`config.mk`:
```
export PLATFORM = asap7
export DESIGN_NAME = button_conditioner_flat
export DESIGN_NICKNAME = d
export VERILOG_FILES = /design/src/rtl/speedpong_pkg.sv /design/src/rtl/button_conditioner_if.sv /design/src/rtl/debounce_channel.sv /design/src/rtl/button_conditioner.sv /design/src/flat_wrapper.sv
export SDC_FILE = /design/constraint.sdc
export NUM_CORES = 1
export LEC_CHECK = 0
export BUFFER_PORTS_ARGS = -buffer_cell BUFx3_ASAP7_75t_R
export CAP_MARGIN = 10
export CORE_ASPECT_RATIO = 1.2
export CORE_MARGIN = 1
export CORE_UTILIZATION = 50
export CORNER = WC
export DETAILED_ROUTE_END_ITERATION = 12
export PLACE_DENSITY = 0.72
export SYNTH_ARGS = -nofsm -noshare
export SYNTH_HDL_FRONTEND = slang
export SYNTH_SLANG_ARGS = --single-unit
```
`constraint.sdc`:
```
# times in ps, capacitances in fF
create_clock -name clk -period 1403 [get_ports clk]
set_clock_uncertainty 10 [all_clocks]
set_input_delay 0 -clock clk [delete_from_list [all_inputs] [get_ports clk]]
set_output_delay 0 -clock clk [all_outputs]
set_load 1 [all_outputs]
```
`src/rtl/speedpong_pkg.sv`:
```
// Shared types and constants for the speedPong input path.
package speedpong_pkg;

    typedef enum logic [1:0] {
        RELEASED,
        ARM_PRESS,
        HELD,
        ARM_RELEASE
    } debounce_state_t;

    localparam logic BTN_RELEASED_LVL = 1'b1;

    // Debounced level: the qualified state, not the candidate being armed.
    function automatic logic state_is_pressed(debounce_state_t s);
        return (s == HELD) || (s == ARM_RELEASE);
    endfunction

endpackage

```
`src/rtl/button_conditioner_if.sv`:
```
// Raw button levels in, debounced levels and edge strobes out.
interface button_conditioner_if #(
    parameter int NUM_BTNS = 4
);
    logic [NUM_BTNS-1:0] btn_raw;
    logic [NUM_BTNS-1:0] pressed;
    logic [NUM_BTNS-1:0] press_pulse;
    logic [NUM_BTNS-1:0] release_pulse;
    logic                any_pressed;

    modport master (
        output btn_raw,
        input  pressed, press_pulse, release_pulse, any_pressed
    );

    modport slave (
        input  btn_raw,
        output pressed, press_pulse, release_pulse, any_pressed
    );
endinterface

```
`src/rtl/debounce_channel.sv`:
```
// One button: 2-flop synchronizer, qualification FSM with counter, edge strobes.
module debounce_channel
    import speedpong_pkg::*;
#(
    parameter  int DEBOUNCE_CYCLES = 500000,
    localparam int CNT_W           = $clog2(DEBOUNCE_CYCLES)
) (
    input  logic clk,
    input  logic reset,
    input  logic btn_raw_i,
    output logic pressed_o,
    output logic press_pulse_o,
    output logic release_pulse_o
);

    localparam logic [CNT_W-1:0] CNT_MAX = CNT_W'(DEBOUNCE_CYCLES - 1);
    localparam logic [CNT_W-1:0] CNT_ONE = CNT_W'(1);

    logic            s1_q, s2_q;
    debounce_state_t state_q, state_d;
    logic [CNT_W-1:0] cnt_q, cnt_d;
    logic            press_pulse_q, press_pulse_d;
    logic            release_pulse_q, release_pulse_d;

    always_ff @(posedge clk or posedge reset) begin
        if (reset) begin
            s1_q <= BTN_RELEASED_LVL;
            s2_q <= BTN_RELEASED_LVL;
        end else begin
            s1_q <= btn_raw_i;
            s2_q <= s1_q;
        end
    end

    always_ff @(posedge clk or posedge reset) begin
        if (reset) begin
            state_q         <= RELEASED;
            cnt_q           <= '0;
            press_pulse_q   <= 1'b0;
            release_pulse_q <= 1'b0;
        end else begin
            state_q         <= state_d;
            cnt_q           <= cnt_d;
            press_pulse_q   <= press_pulse_d;
            release_pulse_q <= release_pulse_d;
        end
    end

    // Any disagreeing sample drops straight back to the settled state: no partial credit.
    always_comb begin
        state_d         = state_q;
        cnt_d           = cnt_q;
        press_pulse_d   = 1'b0;
        release_pulse_d = 1'b0;
        case (state_q)
            RELEASED: begin
                if (s2_q != BTN_RELEASED_LVL) begin
                    state_d = ARM_PRESS;
                    cnt_d   = CNT_ONE;
                end else begin
                    cnt_d   = '0;
                end
            end
            ARM_PRESS: begin
                if (s2_q == BTN_RELEASED_LVL) begin
                    state_d = RELEASED;
                    cnt_d   = '0;
                end else if (cnt_q == CNT_MAX) begin
                    state_d       = HELD;
                    cnt_d         = '0;
                    press_pulse_d = 1'b1;
                end else begin
                    cnt_d = cnt_q + CNT_ONE;
                end
            end
            HELD: begin
                if (s2_q == BTN_RELEASED_LVL) begin
                    state_d = ARM_RELEASE;
                    cnt_d   = CNT_ONE;
                end else begin
                    cnt_d   = '0;
                end
            end
            ARM_RELEASE: begin
                if (s2_q != BTN_RELEASED_LVL) begin
                    state_d = HELD;
                    cnt_d   = '0;
                end else if (cnt_q == CNT_MAX) begin
                    state_d         = RELEASED;
                    cnt_d           = '0;
                    release_pulse_d = 1'b1;
                end else begin
                    cnt_d = cnt_q + CNT_ONE;
                end
            end
            default: begin
                state_d = RELEASED;
                cnt_d   = '0;
            end
        endcase
    end

    assign pressed_o       = state_is_pressed(state_q);
    assign press_pulse_o   = press_pulse_q;
    assign release_pulse_o = release_pulse_q;

endmodule

```
`src/rtl/button_conditioner.sv`:
```
// Synchronizes and debounces NUM_BTNS active-low buttons into clean active-high levels and strobes.
module button_conditioner
    import speedpong_pkg::*;
#(
    parameter int NUM_BTNS        = 4,
    parameter int DEBOUNCE_CYCLES = 500000
) (
    input  logic clk,
    input  logic reset,
    button_conditioner_if.slave bus
);

    logic [NUM_BTNS-1:0] pressed_w;
    logic [NUM_BTNS-1:0] press_pulse_w;
    logic [NUM_BTNS-1:0] release_pulse_w;

    for (genvar g = 0; g < NUM_BTNS; g++) begin : g_ch
        debounce_channel #(
            .DEBOUNCE_CYCLES (DEBOUNCE_CYCLES)
        ) u_ch (
            .clk             (clk),
            .reset           (reset),
            .btn_raw_i       (bus.btn_raw[g]),
            .pressed_o       (pressed_w[g]),
            .press_pulse_o   (press_pulse_w[g]),
            .release_pulse_o (release_pulse_w[g])
        );
    end

    assign bus.pressed       = pressed_w;
    assign bus.press_pulse   = press_pulse_w;
    assign bus.release_pulse = release_pulse_w;
    assign bus.any_pressed   = |pressed_w;

endmodule

```
`src/flat_wrapper.sv`:
```
// flat-port wrapper written by rule: the top's interface ports become plain ports
module button_conditioner_flat import speedpong_pkg::*;
#(
    parameter int NUM_BTNS        = 4,
    parameter int DEBOUNCE_CYCLES = 500000
)
  (clk, reset, bus_btn_raw, bus_pressed, bus_press_pulse, bus_release_pulse, bus_any_pressed);
  button_conditioner_if #(.NUM_BTNS(NUM_BTNS)) bus_i ();
  input  logic clk;
  input  logic reset;
  input wire logic [$bits(bus_i.btn_raw)-1:0] bus_btn_raw;
  output wire logic [$bits(bus_i.pressed)-1:0] bus_pressed;
  output wire logic [$bits(bus_i.press_pulse)-1:0] bus_press_pulse;
  output wire logic [$bits(bus_i.release_pulse)-1:0] bus_release_pulse;
  output wire logic [$bits(bus_i.any_pressed)-1:0] bus_any_pressed;
  assign bus_i.btn_raw = bus_btn_raw;
  assign bus_pressed = bus_i.pressed;
  assign bus_press_pulse = bus_i.press_pulse;
  assign bus_release_pulse = bus_i.release_pulse;
  assign bus_any_pressed = bus_i.any_pressed;
  button_conditioner #(.NUM_BTNS(NUM_BTNS), .DEBOUNCE_CYCLES(DEBOUNCE_CYCLES)) u_core (.clk(clk), .reset(reset), .bus(bus_i));
endmodule
```
### Word-level counts from Yosys, hierarchy flattened

Index checks and enable logic that the tools add are counted.

| word-level totals | value |
|---|---|
| input bits | 6 |
| word-level logic and storage cells | 145 |
| output and inout port bits | 13 |
| flip-flop bits (word level) | 100 |

| operators by class | value |
|---|---|
| multiplexer cells | 72 |
| reduce and logical (&&, ||, !) cells | 13 |
| equality and inequality tests | 32 |
| add/subtract/negate cells | 4 |

Operators by type and width:

| kind | number |
|---|---|
| one-hot mux 19 bit (4 select lines) | 4 |
| 2-to-1 mux 19 bit | 12 |
| adder 19 x 1 -> 19 bit (second input constant) | 4 |
| == test 19 bit (second input constant) | 4 |
| 2-to-1 mux 2 bit | 24 |
| one-hot mux 2 bit (4 select lines) | 4 |
| 2-to-1 mux 1 bit | 28 |
| inequality test 3 bit (second input constant) | 8 |
| == test 2 bit (second input constant) | 8 |
| inequality test 2 bit (second input constant) | 8 |
| AND reduction 4 bit | 4 |
| == test 2 x 1 -> 1 bit (second input constant) | 4 |
| zero test 2 bit | 4 |
| logical OR 1 bit | 4 |
| OR reduction 4 bit | 1 |

### Depth between registers and ports, before layout

Gate-level depths: netlist (run 1).

| logic depth | value |
|---|---|
| word-level depth | 4 |
| depth in mapped cells | 7 |

### By module

Synthesis (run 1) repeated with hierarchy kept, for this count alone.

| unflattened totals | value |
|---|---|
| cells, all modules | 462 |
| area, all modules | 72.331 um^2 |

Modules (own cells, without submodules):

| module | sequential area each (um^2) | cells each | instances | area each (um^2) |
|---|---|---|---|---|
| debounce_channel (u_core.g_ch[0].u_ch ...) | 9.477 | 114 | 3 | 17.802 |
| debounce_channel (u_core.g_ch[3].u_ch) | 9.477 | 119 | 1 | 18.823 |
| button_conditioner | 0.000 | 1 | 1 | 0.102 |

### Worst setup path before layout (run 1)

OpenSTA, ideal clock, no wires.

| timing path | value |
|---|---|
| kind | register to register |
| from | reg u_core.g_ch[1].u_ch.cnt_q[0] |
| to | reg u_core.g_ch[1].u_ch.cnt_q[13] |
| clock period less this slack | 502.6 ps |
| stages on the path, launching flop included | 8 |
| arrival time | 482.1 ps |
| buffers on the path | 3 |
| slack | 900.4 ps |
| library setup time | 10.6 ps |
| cell sequence | DFFASRHQNx1 > OR5x1 > BUFx6f > OR5x2 > OA211x2 > BUFx6f > OA211x2 > BUFx6f |

| on the way | value |
|---|---|
| cells in the longest elaborated chain, start to end | 4 |

Ends and longest elaborated chain:

| item | line | RTL |
|---|---|---|
| start: declaration | debounce_channel.sv:21 | `logic [CNT_W-1:0] cnt_q, cnt_d;` |
| start signal: assignment | debounce_channel.sv:43 | `cnt_q <= cnt_d;` |
| adder 19 x 1 -> 19 bit / == test 19 bit (equally long branches) | - |  |
| 2-to-1 mux 19 bit * | debounce_channel.sv:68, debounce_channel.sv:88 |  |
| 2-to-1 mux 19 bit (on tied branches) | debounce_channel.sv:85, debounce_channel.sv:65 |  |
| one-hot mux 19 bit (4 select lines) * | debounce_channel.sv:55 | `case (state_q)` |
| via u_core.g_ch[1].u_ch.cnt_d[13] | debounce_channel.sv:21 |  |

Mark *: on every way through the listed nets, which the timed path passes. The rest lies on a longest branch.
A chain may end at the register's enable or synchronous reset.

### Worst setup path in the final report (run 1)

| timing path | value |
|---|---|
| from | reg u_core.g_ch[2].u_ch.cnt_q[0] |
| to | reg u_core.g_ch[2].u_ch.cnt_q[17] |

| on the way | value |
|---|---|
| cells in the longest elaborated chain, start to end | 4 |

Ends and longest elaborated chain:

| item | line |
|---|---|
| start: declaration | debounce_channel.sv:21 |
| start signal: assignment | debounce_channel.sv:43 |
| adder 19 x 1 -> 19 bit / == test 19 bit (equally long branches) | - |
| 2-to-1 mux 19 bit * | debounce_channel.sv:68, debounce_channel.sv:88 |
| 2-to-1 mux 19 bit (on tied branches) | debounce_channel.sv:85, debounce_channel.sv:65 |
| one-hot mux 19 bit (4 select lines) * | debounce_channel.sv:55 |

Every way passes the cells marked *; elsewhere a longest branch is shown, timed or not.

==> results.json, run 1 <==
{
  "synth-compound-area-share_pct": 10.8,
  "worst-setup-path-type": "register to register",
  "timing.final.crit_share_pct": 37.6,
  "routed-wl-m4_um": 84,
  "use_m2_pct": 17.3,
  "min_period_ps": 527,
  "slowest_delay_ps": 124,
  "core_um2": 143,
  "synthTopCellsByCount": "DFFASRHQNx1, AND3x1, INVx1",
  "synth_top_cell_by_area": "DFFASRHQNx1",
  "clk_pin_slew_ps": 41,
  "wl_per_cell_um": 1.65,
  "syn_area_um2": 73.6,
  "crit_chain": "OR5x1 > OR5x1 > OA211x2 > OA211x2",
  "finalInstanceArea_um2": 81.9,
  "synthAdderAreaFrac_pct": 0,
  "hold_slack_ps": 10.9,
  "worstPathArrival_ps": 607,
  "end_kind": "register",
  "portBuffers": 18,
  "crit_required_ps": 1483,
  "layout-drive-gt1-share_pct": 27.4,
  "wl_m2_um": 429,
  "clock-root-buffer": "BUFx4",
  "syn_inst": 469,
  "slew_headroom_pct": 23.5,
  "yosysUniqueCellTypes": 28,
  "fin_nets": 585,
  "ys_ff_latch": 100,
  "drt_iter0_markers": 101,
  "finalHoldViolCount": 0,
  "status": "complete, no violations",
  "grt_usage_pct": 7.35,
  "grt_pass1_vias": 4158,
  "m4_usage_pct": 1.71,
  "finalSetupTns_ps": 0,
  "yosysWarnings": 1,
  "fmax_mhz": 1900,
  "gr-total-overflow": 0,
  "cts_tree": "done",
  "ant_nets": 0,
  "synth_simple_gate_area_share_pct": 25.6,
  "num_antenna_cells": 0,
  "dieArea_um2": 200,
  "powerDensity_nw_per_um2": 994,
  "crit_slowest_cell": "DFFASRHQNx1",
  "cap_violations": 0,
  "holdCritPathClass": "input port to asynchronous set/reset pin",
  "synthFlopType": "DFFASRHQNx1",
  "cts_setup_buffers": 0,
  "crit_path_max_fanout": 18,
  "die_h_um": 15.3,
  "cts.sinks": 100,
  "synth_top_area_share_pct": 51.5,
  "ctsHoldBuffers": 25,
  "rsz0062_at_grt": "false",
  "dr_wl_m3_um": 586,
  "clk_latency_ps": 96,
  "synth_comb_area_leader": "simple AND/OR/NAND/NOR gates",
  "h-tree-depth": 3,
  "place_area_um2": 78.5,
  "busiest_layer": "M2",
  "synth_xor_area_share_pct": 4.36,
  "grtUsagem3_pct": 14.7,
  "grt_pass1_wl_um": 1900,
  "drc": 0,
  "start_util_pct": 51.5,
  "cts_buffers": 9,
  "die_w_um": 13.1,
  "synth_area_leaders": "DFFASRHQNx1, AND3x1, OAI21x1, NAND2x1, OR3x1",
  "hpwlAfterDp_um": 772,
  "synth_most_common_cell": "DFFASRHQNx1",
  "syn_to_final_growth_pct": 11.3,
  "gp_congestion": 0.498,
  "clock_path_buffers": 2,
  "grt_max_degree": 48,
  "setup_viol": 0,
  "core.rowCount": 48,
  "via_count": 4482,
  "drv_slew": 0,
  "synth.yosys.seq_area_share_pct": 51.5,
  "avgSynthCellArea_um2": 0.157,
  "start_kind": "register",
  "pin_count": 19,
  "viasPerCell": 6.59,
  "p_leak_nw": 784,
  "first_pass_iters": 4,
  "tightest_slew_ps": 245,
  "totalWireLength_um": 1130,
  "vdd_drop_max_uv": 592,
  "ys_async_sr_fraction_pct": 100
}
==> cell families (layout without fill, tap and decap cells) <==
logic type             count (synthesis)  after routing
AO/OA/AOI/OAI                         66             66
XOR/XNOR                              20             20
buffers and inverters                 82             98
flip-flops                           100            100
other                                  1            100
AND/OR/NAND/NOR                      200            200
==> metal layers <==
layer  vias up  part of all wire (%)
M1        1711                     -
M2        2570                    38
M3         181                    52
M4          20                   7.5
M5           0                   2.2
M6           0                     0
M7           -                     0
==> registers in the layout, indices dropped and copies added, names as in the netlist <==
name / count
u_core.g_ch.u_ch.cnt_q: 76
u_core.g_ch.u_ch.state_q: 8
u_core.g_ch.u_ch.press_pulse_o: 4
u_core.g_ch.u_ch.release_pulse_o: 4
u_core.g_ch.u_ch.s1_q: 4
u_core.g_ch.u_ch.s2_q: 4
==> worst paths after layout <==
kind                                                         endpoint  slack [ps]                              startpoint  cells past startpoint
max                           u_core.g_ch[2].u_ch.cnt_q[17]$_DFF_PP0_         876  u_core.g_ch[2].u_ch.cnt_q[0]$_DFF_PP0_                      4
min                        u_core.g_ch[2].u_ch.state_q[0]$_DFFE_PP0P_          11                                   reset                      6
max reg2reg                   u_core.g_ch[2].u_ch.cnt_q[17]$_DFF_PP0_         876  u_core.g_ch[2].u_ch.cnt_q[0]$_DFF_PP0_                      4
min reg2reg                        u_core.g_ch[3].u_ch.s2_q$_DFF_PP1_          54      u_core.g_ch[3].u_ch.s1_q$_DFF_PP1_                      1
max in group asynchronous          u_core.g_ch[3].u_ch.s1_q$_DFF_PP1_        1135                                   reset                      7
min in group clk                   u_core.g_ch[0].u_ch.s1_q$_DFF_PP1_          18                          bus_btn_raw[0]                      6
==> placed cells by master, fill, tap and decap left out, types with 5 or more instances in the layout <==
cell type    instances
NOR3x1               5
DFFASRHQNx1        100
OR2x2               22
AND3x1              47
OAI21x1             33
BUFx4                9
BUFx3               18
INVx1               37
XNOR2x2              9
OA21x2              10
OR3x1               28
OR4x1               19
TIEHIx1            100
AND2x2              21
OR5x1               16
BUFx2               28
NAND2x1             31
XOR2x2              11
OA211x2             18
==> final cells by class <==
type	count	area [um2]
clock inverters	3	0.262
fillers	742	60.8
clock buffers	13	1.31
tie cells	100	4.37
flip-flops and latches	100	37.9
well taps	96	2.80
inverters	38	1.71
repair buffers	44	3.54
multi-input cells	286	30.0
==> through the flow <==
| step | power (W) | setup slack, ps | util, % | std cells |
|---|---|---|---|---|
| floorplan | 0.0000467 | 764 | - | 568 |
| detailed placement | 0.0000472 | 883 | 55.0 | 639 |
| finish | 0.0000814 | 876 | 57.4 | 680 |
| global route | 0.0000847 | 864 | 57.4 | 680 |
| CTS | 0.0000821 | 878 | 57.4 | 680 |
| global placement | 0.0000471 | 892 | 55.0 | 639 |
==> power breakdown <==
group          leakage, nW    total, W  internal (W)  switching, W
logic                  568  0.00000697    0.00000223    0.00000418
registers              190   0.0000400     0.0000388   0.000000943
clock network         25.2   0.0000345     0.0000134     0.0000210
total                  784   0.0000814     0.0000545     0.0000261
==> critical path: cells and delay by family, from the launching register on <==
family | cells | cell delay [ps]
flip-flops | 1 | 124
AO/OA/AOI/OAI | 2 | 167
AND/OR/NAND/NOR | 2 | 218
No activity file was read; power rests on OpenSTA's default activity.
==> run 2: changes to the inputs <==
--- a/config.mk
+++ b/config.mk
@@ -12,7 +12,7 @@
 export CORE_UTILIZATION = 50
 export CORNER = WC
 export DETAILED_ROUTE_END_ITERATION = 12
-export PLACE_DENSITY = 0.72
+export PLACE_DENSITY = 0.74
 export SYNTH_ARGS = -nofsm -noshare
 export SYNTH_HDL_FRONTEND = slang
 export SYNTH_SLANG_ARGS = --single-unit
==> constraint.sdc (replaced) <==
# times in ps, capacitances in fF
create_clock -name clk -period 455 [get_ports clk]
set_clock_uncertainty 10 [all_clocks]
set_input_delay 0 -clock clk [delete_from_list [all_inputs] [get_ports clk]]
set_output_delay 0 -clock clk [all_outputs]
set_load 1 [all_outputs]
==> results.json, run 2 (synthesis gave the netlist of run 1 again) <==
{
  "syn_to_final_growth_pct": 16.8,
  "gr-total-overflow": 0,
  "drt_iter0_markers": 166,
  "cts_buffers": 9,
  "final_cell_mix": "DFFASRHQNx1, TIEHIx1, BUFx2",
  "first_pass_iters": 4,
  "worst-setup-path-type": "register to register",
  "clock-root-buffer": "BUFx4",
  "via_count": 4640,
  "min_period_ps": 445,
  "setup_viol": 0,
  "start_util_pct": 51.5,
  "totalWireLength_um": 1190,
  "place_inst": 681,
  "r2r_end": "u_core.g_ch[2].u_ch.cnt_q[10]$_DFF_PP0_",
  "routed-wl-m4_um": 70,
  "ctsResizeCount": 0,
  "regArea_um2": 37.9,
  "r2r_setup_slack_ps": 10,
  "total_power_w": 0.000267,
  "wl_per_cell_um": 1.64,
  "hold_slack_ps": 3.41,
  "tightest_slew_ps": 201,
  "dr_wl_m3_um": 659,
  "wl_m2_um": 433,
  "fmax_mhz": 2250,
  "core_um2": 143,
  "fin_nets": 627,
  "ant_nets": 0,
  "status": "complete, no violations",
  "die_h_um": 15.3,
  "h-tree-depth": 3,
  "place_area_um2": 82.2,
  "vdd_drop_max_uv": 2290,
  "grt_pass1_vias": 4505,
  "clock_path_buffers": 2,
  "n_fill_cell": 728,
  "clk_latency_ps": 97,
  "viasPerCell": 6.43,
  "cts.sinks": 100,
  "core.rowCount": 48,
  "grt_max_degree": 52,
  "powerDensity_nw_per_um2": 3100,
  "clk_pin_slew_ps": 43,
  "multiInputGateArea_um2": 30.5,
  "layoutNonFillerInstCount": 722,
  "cap_violations": 0,
  "fin_ws_ps": 10.2,
  "drv_slew": 0,
  "finalInstanceArea_um2": 86.0,
  "grt_usage_pct": 7.65,
  "worstPathArrival_ps": 505,
  "largest_reg_flops": 76,
  "hpwlAfterDp_um": 860,
  "end_kind": "register",
  "top_register": "u_core.g_ch.u_ch.cnt_q",
  "num_antenna_cells": 0,
  "slew_headroom_pct": 37.3,
  "p_leak_nw": 876,
  "pin_count": 19,
  "start_kind": "register",
  "crit_path_max_fanout": 8,
  "finalHoldViolCount": 0,
  "grt_pass1_wl_um": 2000,
  "gp_congestion": 0.537,
  "timing.final.crit_share_pct": 97.8,
  "dieArea_um2": 200,
  "cts_tree": "done",
  "layout-drive-gt1-share_pct": 32.3,
  "crit_required_ps": 516,
  "dp_slack_ps": 14.9,
  "drc": 0,
  "r2r_cells": 5,
  "r2r_start": "u_core.g_ch[2].u_ch.cnt_q[3]$_DFF_PP0_",
  "holdCritPathClass": "input port to asynchronous set/reset pin",
  "largestRegisters": "u_core.g_ch.u_ch.cnt_q: 76 flops, u_core.g_ch.u_ch.state_q: 8 flops",
  "rsz0062_at_grt": "false",
  "portBuffers": 18,
  "die_w_um": 13.1
}
run 2: power breakdown:
part,switching [W],internal [W],total [W]
combinational,0.0000148,0.00000859,0.0000240
sequential,0.00000199,0.000120,0.000122
clock,0.0000675,0.0000534,0.000121
total,0.0000843,0.000182,0.000267
run 2: metrics by stage:
step	util, %	TNS, ps
after floorplan	-	-915
after global placement	57.6	0
after detailed placement	57.6	0
after CTS	60.2	0
after global routing	60.2	0
final	60.2	0
run 2: layout make-up:
class / instances / area share, %
Tie cell: 100 / 5.09
Clock inverter: 3 / 0.373
Sequential cell: 100 / 44.1
Timing Repair Buffer: 86 / 7.90
Clock buffer: 13 / 1.83
Tap cell: 96 / 3.26
Inverter: 38 / 1.98
Multi-Input combinational cell: 286 / 35.5
run 2: layer usage:
layer	up-vias	global-route usage, %	part of all wire [%]
M6	0	0	0
M4	21	1.95	5.9
M7	-	0	0
M1	1795	-	-
M3	169	16.5	56
M5	0	2.40	1.9
M2	2655	16.4	36
run 2: critical path: stages, from the launching register on:
cell	delay, ps
DFFASRHQNx1	106
OR5x1	96
BUFx6f	42
OR5x1	87
XNOR2x2	52
AND2x4	26
run 2: worst max path at each step:
| stage | startpoint | endpoint | slack [ps] | depth (start not counted) |
|---|---|---|---|---|
| detailed placement | u_core.g_ch[2].u_ch.cnt_q[3]$_DFF_PP0_ | u_core.g_ch[2].u_ch.cnt_q[10]$_DFF_PP0_ | 15 | 5 |
| floorplan | u_core.g_ch[1].u_ch.cnt_q[1]$_DFF_PP0_ | u_core.g_ch[1].u_ch.cnt_q[13]$_DFF_PP0_ | -47 | 7 |
| global route | u_core.g_ch[0].u_ch.cnt_q[3]$_DFF_PP0_ | u_core.g_ch[0].u_ch.cnt_q[1]$_DFF_PP0_ | 2 | 5 |
| global placement | u_core.g_ch[2].u_ch.cnt_q[3]$_DFF_PP0_ | u_core.g_ch[2].u_ch.cnt_q[10]$_DFF_PP0_ | 19 | 5 |
| CTS | u_core.g_ch[2].u_ch.cnt_q[3]$_DFF_PP0_ | u_core.g_ch[2].u_ch.cnt_q[10]$_DFF_PP0_ | 5 | 5 |
| finish | u_core.g_ch[2].u_ch.cnt_q[3]$_DFF_PP0_ | u_core.g_ch[2].u_ch.cnt_q[10]$_DFF_PP0_ | 10 | 5 |
run 2: timing repair:
action | CTS | global route
hold endpoints to repair | 69 | 0
endpoints found under the setup margin | 0 | 1
hold buffers | 24 | 0
setup buffers | 0 | 1
==> run 3: changes to the inputs <==
--- a/config.mk
+++ b/config.mk
@@ -5,14 +5,14 @@
 export SDC_FILE = /design/constraint.sdc
 export NUM_CORES = 1
 export LEC_CHECK = 0
-export BUFFER_PORTS_ARGS = -buffer_cell BUFx3_ASAP7_75t_R
 export CAP_MARGIN = 10
 export CORE_ASPECT_RATIO = 1.2
 export CORE_MARGIN = 1
 export CORE_UTILIZATION = 50
 export CORNER = WC
 export DETAILED_ROUTE_END_ITERATION = 12
-export PLACE_DENSITY = 0.74
+export DONT_BUFFER_PORTS = 1
+export PLACE_DENSITY = 0.73
 export SYNTH_ARGS = -nofsm -noshare
 export SYNTH_HDL_FRONTEND = slang
 export SYNTH_SLANG_ARGS = --single-unit
==> results.json, run 3 (synthesis gave the netlist of run 1 again) <==
{
  "cts_buffers": 9,
  "fmax_mhz": 2250,
  "r2r_end": "u_core.g_ch[0].u_ch.cnt_q[1]$_DFF_PP0_",
  "crit_chain": "OR5x1 > OR4x1 > OA211x2 > BUFx2 > AND2x4",
  "worstPathArrival_ps": 526,
  "clk_latency_ps": 97,
  "crit_required_ps": 537,
  "portBuffers": 0,
  "hold_slack_ps": 20.1,
  "drc": 0,
  "dieArea_um2": 200,
  "num_antenna_cells": 0,
  "layout-drive-gt1-share_pct": 30.9,
  "status": "complete, no violations",
  "totalWireLength_um": 1160,
  "p_leak_nw": 823,
  "fin_nets": 615,
  "n_fill_cell": 742,
  "slowest_delay_ps": 103,
  "crit_path_max_fanout": 9,
  "clock_path_buffers": 2,
  "crit_cells": 5,
  "powerDensity_nw_per_um2": 3030,
  "syn_to_final_growth_pct": 14.9,
  "rsz0062_at_grt": "false",
  "r2r_cells": 5,
  "wl_per_cell_um": 1.63,
  "drt_iter0_markers": 92,
  "first_pass_iters": 2,
  "die_w_um": 13.1,
  "viasPerCell": 6.58,
  "vdd_drop_max_uv": 1950,
  "gr-total-overflow": 0,
  "hpwlAfterDp_um": 833,
  "hold_depth": 6,
  "cap_violations": 0,
  "finalHoldViolCount": 0,
  "core_um2": 143,
  "end_kind": "register",
  "crit_buf_inv": 1,
  "gp_congestion": 0.531,
  "finalInstanceArea_um2": 84.5,
  "hold_path_end": "u_core.g_ch[2].u_ch.s1_q$_DFF_PP1_",
  "grt_pass1_wl_um": 1960,
  "largest_reg_flops": 76,
  "die_h_um": 15.3,
  "r2r_setup_slack_ps": 10,
  "finalSetupTns_ps": 0,
  "final_cell_mix": "DFFASRHQNx1, TIEHIx1, BUFx2",
  "layoutNonFillerInstCount": 710,
  "cts_tree": "done",
  "pin_count": 19,
  "h-tree-depth": 3,
  "min_from": "bus_btn_raw[2]",
  "path_delay_family": "simple AND/OR/NAND/NOR gates",
  "start_util_pct": 51.5,
  "crit_slowest_cell": "DFFASRHQNx1",
  "top_register": "u_core.g_ch.u_ch.cnt_q",
  "setup_viol": 0,
  "cts.sinks": 100,
  "r2r_start": "u_core.g_ch[0].u_ch.cnt_q[4]$_DFF_PP0_",
  "worst-setup-path-type": "register to register",
  "holdCritPathClass": "input port to register",
  "place_area_um2": 80.6,
  "clock-root-buffer": "BUFx4",
  "slew_headroom_pct": 55.8,
  "tightest_slew_ps": 141,
  "final_util_pct": 59.2,
  "largestRegisters": "u_core.g_ch.u_ch.cnt_q: 76 flops, u_core.g_ch.u_ch.state_q: 8 flops",
  "ant_nets": 0,
  "core.rowCount": 48,
  "via_count": 4672,
  "drv_slew": 0,
  "grt_usage_pct": 7.44,
  "grt_max_degree": 62,
  "grt_pass1_vias": 4367,
  "start_kind": "register",
  "clk_pin_slew_ps": 44,
  "min_period_ps": 445,
  "timing.final.crit_share_pct": 97.7,
  "place_inst": 664
}
## run 3: through the flow
step | setup slack, ps | total power, W
after global placement | 19.3 | 0.000145
after CTS | 9.86 | 0.000258
after detailed placement | 13.2 | 0.000145
after global routing | 2.82 | 0.000265
final | 10.3 | 0.000256
after floorplan | -47.2 | 0.000144
## run 3: how the worst max path moves through the flow
stage	end	slack (ps)	from
2_1_floorplan	u_core.g_ch[1].u_ch.cnt_q[13]$_DFF_PP0_	-47	u_core.g_ch[1].u_ch.cnt_q[1]$_DFF_PP0_
3_3_place_gp	u_core.g_ch[1].u_ch.cnt_q[13]$_DFF_PP0_	19	u_core.g_ch[1].u_ch.cnt_q[1]$_DFF_PP0_
3_5_place_dp	u_core.g_ch[1].u_ch.cnt_q[13]$_DFF_PP0_	13	u_core.g_ch[1].u_ch.cnt_q[1]$_DFF_PP0_
4_1_cts	u_core.g_ch[0].u_ch.cnt_q[1]$_DFF_PP0_	10	u_core.g_ch[0].u_ch.cnt_q[4]$_DFF_PP0_
5_1_grt	u_core.g_ch[0].u_ch.cnt_q[1]$_DFF_PP0_	3	u_core.g_ch[0].u_ch.cnt_q[4]$_DFF_PP0_
6_report	u_core.g_ch[0].u_ch.cnt_q[1]$_DFF_PP0_	10	u_core.g_ch[0].u_ch.cnt_q[4]$_DFF_PP0_
## run 3: metal layers
metal | wire length [um] | vias up | global-route usage (%)
M1 | - | 1771 | -
M2 | 440 | 2675 | 16.8
M3 | 610 | 209 | 15.6
M4 | 89 | 17 | 1.83
M5 | 21 | 0 | 2.11
M6 | 0 | 0 | 0
M7 | 0 | - | 0
## run 3: area by class of cell
| cell class | instances | area [um2] | area share, % |
|---|---|---|---|
| clock inverter | 5 | 0.423 | 0.500 |
| clock buffer | 11 | 1.27 | 1.50 |
| inverter | 38 | 1.71 | 2.02 |
| multi-input combinational | 286 | 30.5 | 36.1 |
| tap | 96 | 2.80 | 3.31 |
| sequential | 100 | 37.9 | 44.8 |
| timing repair buffer | 74 | 5.58 | 6.60 |
| tie | 100 | 4.37 | 5.17 |
## run 3: power breakdown
group | switching [W] | leakage (nW) | internal (W)
Clock | 0.0000669 | 28.2 | 0.0000438
Sequential | 0.00000200 | 190 | 0.000120
Combinational | 0.0000145 | 605 | 0.00000820
## run 3: timing repair
action / 4_1_cts / 5_1_grt
hold buffers: 29 / 0
endpoints found under the setup margin: 0 / 2
setup buffers: 0 / 1
hold endpoints to repair: 65 / 0
## run 3: tightest hold or removal path, delay by kind of cell
| kind | cells | cell delay (ps) |
|---|---|---|
| buf+inv | 6 | 155 |
